### src/rtl/uart_mmio_pkg.sv
// Shared definitions for the UART MMIO bridge: register offsets, STATUS/CTRL
// bit positions and the CTRL register layout.
package uart_mmio_pkg;

  // Byte offsets of the four registers inside the window
  localparam logic [3:0] OFS_RXDATA = 4'h0;
  localparam logic [3:0] OFS_TXDATA = 4'h4;
  localparam logic [3:0] OFS_STATUS = 4'h8;
  localparam logic [3:0] OFS_CTRL   = 4'hC;

  // STATUS bit positions
  localparam int ST_RX_NEMPTY    = 0;
  localparam int ST_RX_FULL      = 1;
  localparam int ST_TX_FULL      = 2;
  localparam int ST_TX_EMPTY     = 3;
  localparam int ST_RX_OVERRUN   = 4;
  localparam int ST_PARITY_ERR   = 5;
  localparam int ST_TX_OVERFLOW  = 6;
  localparam int ST_RX_COUNT_LSB = 8;

  // CTRL bit positions
  localparam int CTRL_RX_FLUSH  = 0;
  localparam int CTRL_TX_FLUSH  = 1;
  localparam int CTRL_RX_IRQ_EN = 2;
  localparam int CTRL_TX_IRQ_EN = 3;

  // CTRL register layout, bit 0 is the last member
  typedef struct packed {
    logic tx_irq_en;
    logic rx_irq_en;
    logic tx_flush;
    logic rx_flush;
  } ctrl_t;

  // Build the CTRL readback value; the flush bits are pulses and always read 0
  function automatic ctrl_t ctrl_readback(input logic rx_irq_en, input logic tx_irq_en);
    ctrl_t c;
    c = '0;
    c.rx_irq_en = rx_irq_en;
    c.tx_irq_en = tx_irq_en;
    return c;
  endfunction

endpackage

### src/rtl/sync_fifo.sv
// Single-clock FIFO. Occupancy is tracked by an explicit counter so full and
// empty never depend on pointer comparison. A pop on empty and a push on full
// (without a same-cycle pop) are ignored. Flush clears pointers and count and
// overrides any push or pop in the same cycle. Storage is not reset.
module sync_fifo #(
  parameter int WIDTH = 8,
  parameter int DEPTH = 8
) (
  input  logic                   clk,
  input  logic                   rst,
  input  logic                   push,
  input  logic                   pop,
  input  logic                   flush,
  input  logic [WIDTH-1:0]       din,
  output logic [WIDTH-1:0]       dout,
  output logic [$clog2(DEPTH):0] count,
  output logic                   full,
  output logic                   empty
);

  localparam int AW = $clog2(DEPTH);
  localparam int CW = AW + 1;

  logic [WIDTH-1:0] mem [DEPTH];
  logic [AW-1:0]    wr_ptr;
  logic [AW-1:0]    rd_ptr;
  logic             do_push;
  logic             do_pop;

  assign empty   = (count == '0);
  assign full    = (count == CW'(DEPTH));
  assign do_pop  = pop && !empty;
  // A push into a full FIFO is accepted only when a pop frees a slot this cycle
  assign do_push = push && (!full || do_pop);
  assign dout    = mem[rd_ptr];

  // Pointer and occupancy update; flush wins over push and pop
  always_ff @(posedge clk or posedge rst) begin
    if (rst) begin
      wr_ptr <= '0;
      rd_ptr <= '0;
      count  <= '0;
    end else if (flush) begin
      wr_ptr <= '0;
      rd_ptr <= '0;
      count  <= '0;
    end else begin
      if (do_push) wr_ptr <= wr_ptr + AW'(1);
      if (do_pop)  rd_ptr <= rd_ptr + AW'(1);
      case ({do_push, do_pop})
        2'b10:   count <= count + CW'(1);
        2'b01:   count <= count - CW'(1);
        default: count <= count;
      endcase
    end
  end

  // Data storage write; a flushed push is discarded
  always_ff @(posedge clk) begin
    if (do_push && !flush) mem[wr_ptr] <= din;
  end

endmodule

### src/rtl/uart_mmio_bridge.sv
// Memory-mapped UART register bank: RX and TX FIFOs between the CPU bus and
// the UART engines, sticky error flags, flush control and a level interrupt.
// Read data is combinational from the address and current state.
module uart_mmio_bridge
  import uart_mmio_pkg::*;
#(
  parameter int                    DATA_WIDTH = 32,
  parameter int                    ADDR_WIDTH = 32,
  parameter logic [ADDR_WIDTH-1:0] BASE_ADDR  = ADDR_WIDTH'(32'h10010030),
  parameter int                    FIFO_DEPTH = 8
) (
  input  logic                  clk,
  input  logic                  rst,
  input  logic [ADDR_WIDTH-1:0] A,
  input  logic [DATA_WIDTH-1:0] WD,
  input  logic                  we,
  input  logic                  re,
  output logic [DATA_WIDTH-1:0] RD,
  output logic                  hit,
  input  logic                  rx_valid,
  input  logic [7:0]            rx_byte,
  input  logic                  rx_parity_err,
  output logic [7:0]            tx_byte,
  output logic                  tx_valid,
  input  logic                  tx_ready,
  output logic                  irq
);

  localparam int CNT_W = $clog2(FIFO_DEPTH) + 1;

  logic [ADDR_WIDTH-1:0] ofs;
  logic [3:0]            reg_ofs;
  logic                  sel_rx;
  logic                  sel_tx;
  logic                  sel_status;
  logic                  sel_ctrl;

  logic                  rx_pop_req;
  logic                  rx_pop;
  logic                  rx_flush;
  logic [7:0]            rx_dout;
  logic [CNT_W-1:0]      rx_count;
  logic                  rx_full;
  logic                  rx_empty;

  logic                  tx_push;
  logic                  tx_pop;
  logic                  tx_flush;
  logic [7:0]            tx_dout;
  logic [CNT_W-1:0]      tx_count_unused;
  logic                  tx_full;
  logic                  tx_empty;

  logic                  rx_irq_en_q;
  logic                  tx_irq_en_q;
  logic                  rx_overrun_q;
  logic                  parity_err_q;
  logic                  tx_overflow_q;

  logic                  status_rd;
  logic                  ctrl_wr;
  ctrl_t                 wd_ctrl;
  ctrl_t                 rd_ctrl;
  logic [15:0]           status16;
  logic [DATA_WIDTH-1:0] rd_c;

  logic                  set_overrun;
  logic                  set_parity;
  logic                  set_overflow;
  logic                  unused_wd;

  // Window decode: subtraction wraps addresses below the base out of range
  assign ofs        = A - BASE_ADDR;
  assign hit        = (ofs[ADDR_WIDTH-1:4] == '0) && (ofs[1:0] == 2'b00);
  assign reg_ofs    = ofs[3:0];
  assign sel_rx     = hit && (reg_ofs == OFS_RXDATA);
  assign sel_tx     = hit && (reg_ofs == OFS_TXDATA);
  assign sel_status = hit && (reg_ofs == OFS_STATUS);
  assign sel_ctrl   = hit && (reg_ofs == OFS_CTRL);

  assign wd_ctrl    = ctrl_t'(WD[3:0]);
  assign ctrl_wr    = we && sel_ctrl;
  assign rx_flush   = ctrl_wr && wd_ctrl.rx_flush;
  assign tx_flush   = ctrl_wr && wd_ctrl.tx_flush;
  assign status_rd  = re && sel_status;

  assign rx_pop_req = re && sel_rx;
  assign rx_pop     = rx_pop_req && !rx_empty;
  assign tx_push    = we && sel_tx;
  assign tx_pop     = tx_valid && tx_ready;

  sync_fifo #(
    .WIDTH (8),
    .DEPTH (FIFO_DEPTH)
  ) u_rx_fifo (
    .clk   (clk),
    .rst   (rst),
    .push  (rx_valid),
    .pop   (rx_pop_req),
    .flush (rx_flush),
    .din   (rx_byte),
    .dout  (rx_dout),
    .count (rx_count),
    .full  (rx_full),
    .empty (rx_empty)
  );

  sync_fifo #(
    .WIDTH (8),
    .DEPTH (FIFO_DEPTH)
  ) u_tx_fifo (
    .clk   (clk),
    .rst   (rst),
    .push  (tx_push),
    .pop   (tx_pop),
    .flush (tx_flush),
    .din   (WD[7:0]),
    .dout  (tx_dout),
    .count (tx_count_unused),
    .full  (tx_full),
    .empty (tx_empty)
  );

  // Storage is not reset, so the head byte is masked while the FIFO is empty
  assign tx_valid = !tx_empty;
  assign tx_byte  = tx_empty ? 8'h00 : tx_dout;

  // Error events; a pop in the same cycle makes room so no overrun/overflow
  assign set_overrun  = rx_valid && rx_full && !rx_pop;
  assign set_parity   = rx_valid && rx_parity_err;
  assign set_overflow = tx_push && tx_full && !tx_pop;

  // Sticky flags: a STATUS read clears them unless a new event lands the same cycle
  always_ff @(posedge clk or posedge rst) begin
    if (rst) begin
      rx_overrun_q  <= 1'b0;
      parity_err_q  <= 1'b0;
      tx_overflow_q <= 1'b0;
    end else begin
      rx_overrun_q  <= set_overrun  || (rx_overrun_q  && !status_rd);
      parity_err_q  <= set_parity   || (parity_err_q  && !status_rd);
      tx_overflow_q <= set_overflow || (tx_overflow_q && !status_rd);
    end
  end

  // Interrupt enables; flush bits are pulses and are not stored
  always_ff @(posedge clk or posedge rst) begin
    if (rst) begin
      rx_irq_en_q <= 1'b0;
      tx_irq_en_q <= 1'b0;
    end else if (ctrl_wr) begin
      rx_irq_en_q <= wd_ctrl.rx_irq_en;
      tx_irq_en_q <= wd_ctrl.tx_irq_en;
    end
  end

  assign rd_ctrl = ctrl_readback(rx_irq_en_q, tx_irq_en_q);

  // STATUS word assembly
  always_comb begin
    status16                                = '0;
    status16[ST_RX_NEMPTY]                  = !rx_empty;
    status16[ST_RX_FULL]                    = rx_full;
    status16[ST_TX_FULL]                    = tx_full;
    status16[ST_TX_EMPTY]                   = tx_empty;
    status16[ST_RX_OVERRUN]                 = rx_overrun_q;
    status16[ST_PARITY_ERR]                 = parity_err_q;
    status16[ST_TX_OVERFLOW]                = tx_overflow_q;
    status16[ST_RX_COUNT_LSB +: 8]          = 8'(rx_count);
  end

  // Read-data mux; TXDATA and out-of-window addresses read as zero
  always_comb begin
    rd_c = '0;
    if (hit) begin
      case (reg_ofs)
        OFS_RXDATA: rd_c[7:0]  = rx_empty ? 8'h00 : rx_dout;
        OFS_STATUS: rd_c[15:0] = status16;
        OFS_CTRL: begin
          rd_c[CTRL_TX_IRQ_EN] = rd_ctrl.tx_irq_en;
          rd_c[CTRL_RX_IRQ_EN] = rd_ctrl.rx_irq_en;
          rd_c[CTRL_TX_FLUSH]  = rd_ctrl.tx_flush;
          rd_c[CTRL_RX_FLUSH]  = rd_ctrl.rx_flush;
        end
        default:    rd_c = '0;
      endcase
    end
  end

  assign RD = rd_c;

  // Level interrupt built only from registered state, never from A
  assign irq = (rx_irq_en_q && !rx_empty) ||
               (tx_irq_en_q && tx_empty) ||
               (rx_irq_en_q && (rx_overrun_q || parity_err_q));

  assign unused_wd = ^WD[DATA_WIDTH-1:8];

endmodule

### config.mk
export PLATFORM = ihp-sg13g2
export DESIGN_NAME = uart_mmio_bridge
export DESIGN_NICKNAME = d
export VERILOG_FILES = /design/src/rtl/uart_mmio_pkg.sv /design/src/rtl/sync_fifo.sv /design/src/rtl/uart_mmio_bridge.sv
export SDC_FILE = /design/constraint.sdc
export NUM_CORES = 1
export LEC_CHECK = 0
export BUFFER_PORTS_ARGS = -buffer_cell sg13g2_buf_1
export CELL_PAD_IN_SITES_DETAIL_PLACEMENT = 0
export CELL_PAD_IN_SITES_GLOBAL_PLACEMENT = 2
export CORE_UTILIZATION = 41
export DETAILED_ROUTE_END_ITERATION = 7
export PLACE_DENSITY_LB_ADDON = 0.1
export SLEW_MARGIN = 10
export SYNTH_ARGS = -nofsm -noshare
export SYNTH_HDL_FRONTEND = slang
export SYNTH_SLANG_ARGS = --single-unit
export TNS_END_PERCENT = 50
### constraint.sdc
create_clock -name clk -period 2 [get_ports clk]
set_input_delay 0.1 -clock clk [delete_from_list [all_inputs] [get_ports clk]]
set_output_delay 0.1 -clock clk [all_outputs]
set_load 0.02 [all_outputs]
==> flow_metrics.env, run 1 <==
export IMPL_slew_at_the_pin_closest_to_its_max_slew_limit_ns=0.453
export IMPL_grt_use_total_pct=7.36
export IMPL_power_density_cell_area_nw_per_um2=626
export IMPL_grt_max_degree=17
export IMPL_drv_fanout=1
export IMPL_finalSetupViolCount=0
export IMPL_clk_latency_ns=0.37
export IMPL_worstHoldPathType="in -> reg"
export IMPL_power_share_clock_pct=31.8
export IMPL_power_ir_vdd_worst_mv=10.7
export IMPL_timing_setup_critical_path_class="reg -> out"
export IMPL_yosysWarningCount=1
export IMPL_cts_buffers_inserted=49
export IMPL_finalWeightedCongestion=0.469
export IMPL_synth_distinct_cells=33
export IMPL_p_seq_share_pct=51.1
export IMPL_fin_crit_sh_pct=91.5
export IMPL_swShare_pct=19.2
export IMPL_grt_first_pass_wirelength_mm=41.1
export IMPL_routed_wl_metal4_um=233
export IMPL_power_internal_uw=8720
export IMPL_synth_most_common_cell="sg13g2_dfrbpq_1"
export IMPL_synthesis_instances=645
export IMPL_antennaDiodeCount=0
export IMPL_unrepaired_setup_endpoints_after_global_routing="false"
export IMPL_fin_tns_setup_ns=0
export IMPL_ys_seq_area_share_pct=52.8
export IMPL_utilization_pct=51.2
export IMPL_relSlewSlack_pct=81.9
export IMPL_data_required_time_of_the_worst_path_ns=1.90
export IMPL_synth_top_flop_cell="sg13g2_dfrbpq_1"
export IMPL_first_global_vias=5720
export IMPL_synthDominantCellAreaShare_pct=52.8
export IMPL_post_synthesis_cell_area_um2=14200
export IMPL_placementRows=48
export IMPL_crit_path_end_kind="primary output"
export IMPL_drtPass1Iterations=4
export IMPL_clock_pin_slew_on_the_worst_setup_and_hold_paths_ns=0.03
export IMPL_io_buffers=77
export IMPL_post_dp_hpwl_mm=19.9
export IMPL_finalCriticalPeriod_ns=1.83
export IMPL_length_of_routed_metal3_wiring_mm=11.5
export IMPL_numClockSinks=153
export IMPL_postRouteAntennaNets=0
export IMPL_cts_path_max_buffers=3
export IMPL_cp_max_fo=8
export IMPL_i_o_pins=122
export IMPL_timing_clock_skew_ns=0.00685
export IMPL_violations_in_the_final_reports="fanout limit"
export IMPL_metal2_length_mm=15.2
export IMPL_synth_commonest_cells="sg13g2_dfrbpq_1 (153), sg13g2_mux2_1 (141), sg13g2_buf_1 (63)"
export IMPL_ctsHtreeMaxLevel=5
export IMPL_total_wire_length_mm=26.9
export IMPL_cts_tree="done"
export IMPL_synthesis_area_per_instance_um2=22.0
export IMPL_drc_errors=0
export IMPL_vias=5174
export IMPL_synth_seq_cells=153
export IMPL_total_leakage_power_uw=1.14
export IMPL_post_route_cells_drive_above_1_share_pct=8.76
export IMPL_result_of_the_run="finished, violations left"
export IMPL_timing_critical_path_arrival_ns=1.73
export IMPL_wire_per_inst_um=29.8
export IMPL_power_combinational_fraction_pct=17.1
export IMPL_area_of_the_core_um2=33700
export IMPL_timing_max_transition_violations_final=0
export IMPL_avgViaCountPerCell=5.74
export IMPL_max_cap_viol_count=0
export IMPL_synthesis_to_finish_area_growth_pct=21.4
export IMPL_grt_overflow_total=0
export IMPL_fin_nets=976
export IMPL_initialDrtViolationCount=190
export IMPL_grt_antenna_before_repair=0
export IMPL_synth_top_area_cell="sg13g2_dfrbpq_1"
export IMPL_n_fill_cell=1856
export IMPL_die_w_um=221
export IMPL_nWellTaps=0
export IMPL_cts_root_buffer="sg13g2_buf_8"
export IMPL_postCtsSetupRepairBufs=0
export IMPL_die_h_um=221
export IMPL_start_util_pct=42.1
export IMPL_switching_power_uw=2070
export IMPL_max_clock_freq_mhz=546
export IMPL_ys_top_cells_by_area="sg13g2_dfrbpq_1 (53%), sg13g2_mux2_1 (18%), sg13g2_mux4_1 (8.6%)"
export IMPL_area_of_the_die_um2=48900
export IMPL_final_hold_violation_count=0
export IMPL_start_kind="register"
## what timing repair did
item / CTS / global route
gates resized for setup: 1 / 1
pin swaps: 0 / 0
setup endpoints to repair: 1 / 2
hold buffers: 5 / 0
endpoints found under the hold margin: 8 / 0
## final timing paths
check | cells after the start | startpoint | end | slack (ns)
max reg2reg | 8 | u_rx_fifo.count[2] | u_rx_fifo.mem[5][5] | 0.26
min reg2reg | 1 | u_rx_fifo.mem[5][2] | u_rx_fifo.mem[5][2] | 0.31
min in group asynchronous | 2 | rst | u_tx_fifo.count[3] | 0.11
max in group asynchronous | 4 | rst | tx_overflow_q | 1.41
max | 7 | u_rx_fifo.count[0] | RD[6] | 0.17
min | 2 | WD[4] | u_tx_fifo.mem[5][4] | 0.02
## layout make-up
cell class / count / area (um2) / share of cell area, %
timing repair buffer: 136 / 1090 / 6.30
sequential: 153 / 7500 / 43.5
clock inverter: 7 / 38.1 / 0.221
clock buffer: 49 / 1500 / 8.72
tie: 148 / 1070 / 6.23
multi-input combinational: 384 / 5910 / 34.3
inverter: 25 / 136 / 0.789
## power by group through the flow
stage / Combinational (uW) / Sequential [uW] / Clock [uW]
global placement: 1810 / 5530 / 0
global route: 2000 / 5590 / 3620
detailed placement: 1840 / 5560 / 0
finish: 1840 / 5520 / 3430
CTS: 1860 / 5530 / 3470
floorplan: 1580 / 5410 / 0
## sequential cells by signal, summed over array words and instances (netlist names)
name and flops:
tx_overflow_q 1, rx_irq_en_q 1, u_rx_fifo.mem 64, u_tx_fifo.rd_ptr 3
parity_err_q 1, tx_irq_en_q 1, u_rx_fifo.count 4, u_tx_fifo.mem 64
u_rx_fifo.rd_ptr 3, rx_overrun_q 1, u_tx_fifo.wr_ptr 3, u_rx_fifo.wr_ptr 3
u_tx_fifo.count 4
## cell usage in the layout, fill, tap and decap left out, types with 8 or more instances in the layout
master           Yosys  routed
sg13g2_and2_1        9       9
sg13g2_buf_1        63     113
sg13g2_a22oi_1      10      10
sg13g2_dfrbpq_1    153     152
sg13g2_inv_1        25      32
sg13g2_a21oi_1      17      17
sg13g2_buf_2        12      14
sg13g2_xor2_1        8       8
sg13g2_or4_1         8       8
sg13g2_nand2_1      26      26
sg13g2_nand3_1      11      11
sg13g2_o21ai_1      13      13
sg13g2_mux2_1      141     141
sg13g2_nand2b_1      9       9
sg13g2_tiehi         1     128
sg13g2_buf_16        0      16
sg13g2_tielo         1      20
sg13g2_nor2_1       36      36
sg13g2_buf_8         0      33
sg13g2_mux4_1       32      32
sg13g2_nand4_1      10      10
sg13g2_nor4_1       10      10
## per-stage QoR
step / total power (uW) / worst slack (ns) / cells / cell area [um2] / hold WS, ns
after detailed placement: 7400 / 0.0350 / 841 / 15600 / 0.309
after CTS: 10900 / 0.0657 / 902 / 17200 / 0.000851
after global placement: 7340 / 0.0689 / 841 / 15600 / 0.308
after floorplan: 6990 / 0.393 / 791 / 15300 / 0.181
after global routing: 11200 / 0.00197 / 902 / 17200 / 0.00744
final: 10800 / 0.169 / 902 / 17200 / 0.0239
## cells by family after synthesis
group	after synthesis	synth area share, %
compound gates	45	3.14
buf+inv	106	5.56
flops	153	52.8
simple gates	151	10.3
mux	173	26.6
xor+xnor	15	1.53
other cells	2	0.102
## critical path, stage by stage (launching register included)
cell             delay [ns]
sg13g2_dfrbpq_1        0.27
sg13g2_nor4_1          0.09
sg13g2_or4_1           0.21
sg13g2_nor2_1          0.22
sg13g2_nor2b_2         0.27
sg13g2_a22oi_1         0.14
sg13g2_inv_1           0.05
sg13g2_buf_1           0.13
## metal layers
layer   GRT usage [%]  vias to the layer above  part of all wire, %
Metal1              -                     2781                    -
Metal2           18.5                     2358                   57
Metal3           11.6                       35                   43
Metal4              0                        0                 0.87
Metal5              0                        -                    0
No activity file was read; power rests on OpenSTA's default activity.
==> inputs of run 2 (changes only) <==
- REMOVE_ABC_BUFFERS: default -> 1
==> flow_metrics.env, run 2 (synthesis results as in run 1) <==
export IMPL_cts_path_max_buffers=3
export IMPL_crit_path_top_delay_cell="sg13g2_dfrbpq_1"
export IMPL_mostFrequentLayoutCell="sg13g2_dfrbpq_1"
export IMPL_grt_first_pass_wirelength_mm=41.5
export IMPL_drc_errors=0
export IMPL_crit_path_end_kind="primary output"
export IMPL_antennaDiodeCount=0
export IMPL_finalHoldWorstSlack_ns=0.0196
export IMPL_final_hold_violation_count=0
export IMPL_result_of_the_run="finished, violations left"
export IMPL_finalWeightedCongestion=0.459
export IMPL_biggestRegsByFlops="u_rx_fifo.mem x64, u_tx_fifo.mem x64"
export IMPL_worstHoldPathType="in -> reg"
export IMPL_area_of_the_die_um2=48900
export IMPL_i_o_pins=122
export IMPL_slowest_delay_ns=0.43
export IMPL_total_wire_length_mm=26.7
export IMPL_io_buffers=77
export IMPL_multi_input_gate_area_um2=5910
export IMPL_sequential_cell_area_um2=7500
export IMPL_grt_antenna_before_repair=0
export IMPL_relSlewSlack_pct=81.5
export IMPL_max_cap_viol_count=0
export IMPL_drv_fanout=1
export IMPL_final_critical_path_setup_slack_ns=0.175
export IMPL_n_fill_cell=1859
export IMPL_timing_critical_path_arrival_ns=1.72
export IMPL_design_power_total_uw=10800
export IMPL_die_h_um=221
export IMPL_cp_max_fo=8
export IMPL_finalSetupViolCount=0
export IMPL_final_cell_count_no_fill=902
export IMPL_fin_tns_setup_ns=0
export IMPL_post_route_cells_drive_above_1_share_pct=8.76
export IMPL_critical_path_cell_chain="buf_8 > mux4_1 > mux2_1 > a22oi_1 > inv_1 > buf_1"
export IMPL_fin_crit_sh_pct=91.2
export IMPL_max_clock_freq_mhz=548
export IMPL_first_global_vias=5869
export IMPL_initialDrtViolationCount=208
export IMPL_grt_max_degree=17
export IMPL_area_of_the_core_um2=33700
export IMPL_violations_in_the_final_reports="fanout limit"
export IMPL_place_ws_ns=0.0729
export IMPL_timing_max_transition_violations_final=0
export IMPL_wire_per_inst_um=29.6
export IMPL_drtPass1Iterations=4
export IMPL_data_required_time_of_the_worst_path_ns=1.90
export IMPL_start_kind="register"
export IMPL_power_ir_vdd_worst_mv=9.15
export IMPL_unrepaired_setup_endpoints_after_global_routing="false"
export IMPL_clk_latency_ns=0.37
export IMPL_power_density_cell_area_nw_per_um2=627
export IMPL_timing_clock_skew_ns=0.00575
export IMPL_slew_at_the_pin_closest_to_its_max_slew_limit_ns=0.464
export IMPL_fin_nets=976
export IMPL_die_w_um=221
export IMPL_post_dp_hpwl_mm=19.8
export IMPL_cts_tree="done"
export IMPL_cts_buffers_inserted=49
export IMPL_clock_pin_slew_on_the_worst_setup_and_hold_paths_ns=0.02
export IMPL_synthesis_to_finish_area_growth_pct=21.4
export IMPL_cts_root_buffer="sg13g2_buf_8"
export IMPL_finalCriticalPeriod_ns=1.82
export IMPL_total_leakage_power_uw=1.13
export IMPL_grt_overflow_total=0
export IMPL_timing_setup_critical_path_class="reg -> out"
export IMPL_avgViaCountPerCell=5.80
export IMPL_grt_use_total_pct=7.42
export IMPL_ctsHtreeMaxLevel=5
export IMPL_dp_cells=841
export IMPL_postRouteAntennaNets=0
export IMPL_vias=5230
export IMPL_start_util_pct=42.1
export IMPL_most_common_layout_cells="sg13g2_dfrbpq_1 (153), sg13g2_mux2_1 (141), sg13g2_tiehi (128), sg13g2_buf_1 (112), sg13g2_nor2_1 (36)"
export IMPL_postCtsSetupRepairBufs=0
export IMPL_placementRows=48
export IMPL_nWellTaps=0
export IMPL_numClockSinks=153
## run 2: changes by cell type in the layout (fill, tap and decap cells not counted)
cell and change:
sg13g2_dfrbpq_1 +1, sg13g2_dfrbpq_2 -1, sg13g2_buf_8 +1, sg13g2_buf_1 -1, sg13g2_buf_2 +3, sg13g2_buf_4 -3
## run 2: worst paths after layout
| kind | slack [ns] | end | depth (start not counted) | from |
|---|---|---|---|---|
| max | 0.18 | RD[6] | 6 | u_rx_fifo.rd_ptr[2] |
| min | 0.02 | u_tx_fifo.mem[5][5] | 2 | WD[5] |
| max reg2reg | 0.29 | u_rx_fifo.mem[3][1] | 9 | u_rx_fifo.count[0] |
| min reg2reg | 0.31 | u_tx_fifo.mem[1][3] | 1 | u_tx_fifo.mem[1][3] |
| max in group asynchronous | 1.61 | u_tx_fifo.rd_ptr[0] | 3 | rst |
| min in group asynchronous | 0.08 | parity_err_q | 2 | rst |
## run 2: cell type report
class | instances | area share, %
timing repair buffer | 136 | 6.30
multi-input combinational | 384 | 34.3
inverter | 25 | 0.789
clock inverter | 7 | 0.221
clock buffer | 49 | 8.72
tie | 148 | 6.23
sequential | 153 | 43.5
## run 2: timing repair
item | CTS | global route
hold endpoints to repair | 4 | 2
gates resized for setup | 0 | 1
setup endpoints to repair | 0 | 3
hold buffers | 4 | 1
## run 2: report_power, final
part	switching, uW	internal (uW)	total [uW]
registers	316	5210	5530
logic	723	1130	1860
clock network	1040	2380	3420
## run 2: metrics by stage
stage          instance area (um2)  util [%]
3_3_place_gp                 15600      46.3
5_1_grt                      17200      51.2
2_1_floorplan                14600         -
6_report                     17200      51.2
4_1_cts                      17200      51.1
3_5_place_dp                 15600      46.3
## run 2: worst max-delay path: cells and delay by family (launching register included)
| family | cells | cell delay (ns) |
|---|---|---|
| DFF | 1 | 0.43 |
| AOI/OAI and AO/OA | 1 | 0.10 |
| buffers and inverters | 3 | 0.37 |
| muxes | 2 | 0.45 |
## run 2: per-layer routing
layer   GRT usage (%)  vias up  wire length (um)
Metal1              -     2789                 -
Metal2           19.0     2391             15200
Metal3           11.4       50             11200
Metal4              0        0               288
Metal5              0        -                 0
==> inputs of run 3 (changes only) <==
- BUFFER_PORTS_ARGS: -buffer_cell sg13g2_buf_1 -> default
- CORE_UTILIZATION: 41 -> 45
- DONT_BUFFER_PORTS: default -> 1
==> flow_metrics.env, run 3 (synthesis results as in run 1) <==
export IMPL_die_h_um=213
export IMPL_initialDrtViolationCount=232
export IMPL_grt_max_degree=17
export IMPL_critical_path_cell_count=7
export IMPL_synthesis_to_finish_area_growth_pct=19.7
export IMPL_nWellTaps=0
export IMPL_area_of_the_core_um2=30800
export IMPL_wire_per_inst_um=31.2
export IMPL_die_w_um=213
export IMPL_utilization_pct=55.2
export IMPL_numClockSinks=153
export IMPL_biggestRegsByFlops="u_rx_fifo.mem x64, u_tx_fifo.mem x64"
export IMPL_critical_path_reg2reg_startpoint="u_rx_fifo.count[2]"
export IMPL_grt_first_pass_wirelength_mm=40.8
export IMPL_critical_path_cell_chain="nor4_1 > buf_1 > or4_1 > nor2_1 > nor2b_2 > a22oi_1 > inv_1"
export IMPL_fin_crit_sh_pct=91.2
export IMPL_antennaDiodeCount=0
export IMPL_mostFrequentLayoutCell="sg13g2_dfrbpq_1"
export IMPL_worstHoldPathType="in -> reg"
export IMPL_cts_root_buffer="sg13g2_buf_8"
export IMPL_area_of_the_die_um2=45200
export IMPL_fin_nets=925
export IMPL_cp_max_fo=6
export IMPL_timing_clock_skew_ns=0.00548
export IMPL_finalWeightedCongestion=0.472
export IMPL_relSlewSlack_pct=83.1
export IMPL_total_wire_length_mm=26.6
export IMPL_finalCriticalPeriod_ns=1.82
export IMPL_io_buffers=0
export IMPL_grt_overflow_total=0
export IMPL_power_combinational_fraction_pct=16.8
export IMPL_clock_pin_slew_on_the_worst_setup_and_hold_paths_ns=0.03
export IMPL_unrepaired_setup_endpoints_after_global_routing="false"
export IMPL_fin_tns_setup_ns=0
export IMPL_result_of_the_run="finished, violations left"
export IMPL_rrSetupSlack_ns=0.19
export IMPL_post_dp_hpwl_mm=19.9
export IMPL_avgViaCountPerCell=5.99
export IMPL_total_leakage_power_uw=0.973
export IMPL_cts_tree="done"
export IMPL_most_common_layout_cells="sg13g2_dfrbpq_1 (153), sg13g2_mux2_1 (141), sg13g2_tiehi (128), sg13g2_buf_1 (57), sg13g2_nor2_1 (36)"
export IMPL_first_global_vias=5520
export IMPL_power_internal_uw=8730
export IMPL_power_share_clock_pct=31.8
export IMPL_swShare_pct=19.0
export IMPL_crit_path_end_kind="primary output"
export IMPL_timing_setup_critical_path_class="reg -> out"
export IMPL_max_clock_freq_mhz=548
export IMPL_power_density_cell_area_nw_per_um2=633
export IMPL_placementRows=46
export IMPL_p_seq_share_pct=51.4
export IMPL_drc_errors=0
export IMPL_switching_power_uw=2040
export IMPL_drtPass1Iterations=4
export IMPL_reg2regPathDepth=10
export IMPL_grt_antenna_before_repair=0
export IMPL_postRouteAntennaNets=0
export IMPL_grt_use_total_pct=7.98
export IMPL_crit_path_top_delay_cell="sg13g2_nor2b_2"
export IMPL_final_hold_violation_count=0
export IMPL_slew_at_the_pin_closest_to_its_max_slew_limit_ns=0.424
export IMPL_clk_latency_ns=0.37
export IMPL_path_buf_inv=2
export IMPL_ctsHtreeMaxLevel=5
export IMPL_timing_max_transition_violations_final=0
export IMPL_holdPathStages=3
export IMPL_drv_fanout=1
export IMPL_worst_hold_startpoint="A[2]"
export IMPL_start_kind="register"
export IMPL_timing_critical_path_arrival_ns=1.72
export IMPL_min_to="tx_overflow_q"
export IMPL_start_util_pct=46.1
export IMPL_power_ir_vdd_worst_mv=5.09
export IMPL_worst_r2r_endpoint="u_rx_fifo.mem[4][7]"
export IMPL_crit_family="simple AND/OR/NAND/NOR gates"
export IMPL_post_route_cells_drive_above_1_share_pct=7.76
export IMPL_cts_buffers_inserted=49
export IMPL_vias=5094
export IMPL_slowest_delay_ns=0.25
export IMPL_postCtsSetupRepairBufs=0
export IMPL_violations_in_the_final_reports="fanout limit"
export IMPL_i_o_pins=122
export IMPL_max_cap_viol_count=0
export IMPL_data_required_time_of_the_worst_path_ns=1.90
export IMPL_finalSetupViolCount=0
export IMPL_cts_path_max_buffers=3
-- run 3: cell count changes in the layout (fill, tap and decap cells not counted), sizes merged --
cell and change:
buf -68, dlygate4sd3 +17
-- run 3: worst max-delay path by stage --
| stage | from | endpoint |
|---|---|---|
| final | u_rx_fifo.count[2] | RD[6] |
| after floorplan | A[27] | u_rx_fifo.mem[0][0] |
| after global placement | A[8] | u_tx_fifo.mem[2][1] |
| after detailed placement | A[0] | u_tx_fifo.mem[2][1] |
| after CTS | u_rx_fifo.count[2] | RD[6] |
| after global routing | u_rx_fifo.count[2] | RD[6] |
-- run 3: per-stage QoR --
step / cell area (um2) / cells / hold slack, ns / setup WS [ns] / total power [uW]
after floorplan: 14600 / 710 / 0.181 / 0.0440 / 6910
after global placement: 15100 / 771 / 0.190 / 0.153 / 7270
after detailed placement: 15100 / 771 / 0.193 / 0.120 / 7330
after CTS: 17000 / 849 / 0.0106 / 0.00856 / 10800
after global routing: 17000 / 851 / 0.0168 / 0.00670 / 11200
final: 17000 / 851 / 0.0225 / 0.175 / 10800
-- run 3: what timing repair did --
| item | in CTS | in global routing |
|---|---|---|
| hold buffers | 22 | 0 |
| endpoints found under the setup margin | 0 | 6 |
| endpoints found under the hold margin | 141 | 0 |
| gates resized for setup | 0 | 1 |
-- run 3: final cells by class --
class	count	area [um2]
Clock inverter	7	38.1
Timing Repair Buffer	85	847
Sequential cell	153	7500
Clock buffer	49	1500
Tie cell	148	1070
Fill cell	1609	13800
Inverter	25	136
Multi-Input combinational cell	384	5910
-- run 3: layer usage --
layer   share of wire [%]  GRT usage, %  vias to the layer above  routed length (um)
Metal5                  0             0                        -                   0
Metal4                2.0        0.0979                        0                 536
Metal3                 41          11.8                       93               10900
Metal2                 57          21.0                     2312               15200
Metal1                  -             -                     2689                   -
-- run 3: power groups by stage --
stage	Clock [uW]	Combinational (uW)	Sequential, uW
2_1_floorplan	0	1350	5560
3_3_place_gp	0	1720	5550
3_5_place_dp	0	1750	5580
4_1_cts	3470	1820	5540
5_1_grt	3610	1960	5600
6_report	3420	1810	5540
-- run 3: worst reg2reg max path, delay by kind of cell, from the launching register on --
family | cells | stage delay (ns)
and+or+nand+nor | 4 | 0.68
buffers and inverters | 4 | 0.50
DFF | 1 | 0.24
muxes | 1 | 0.16
AOI/OAI and AO/OA | 1 | 0.10
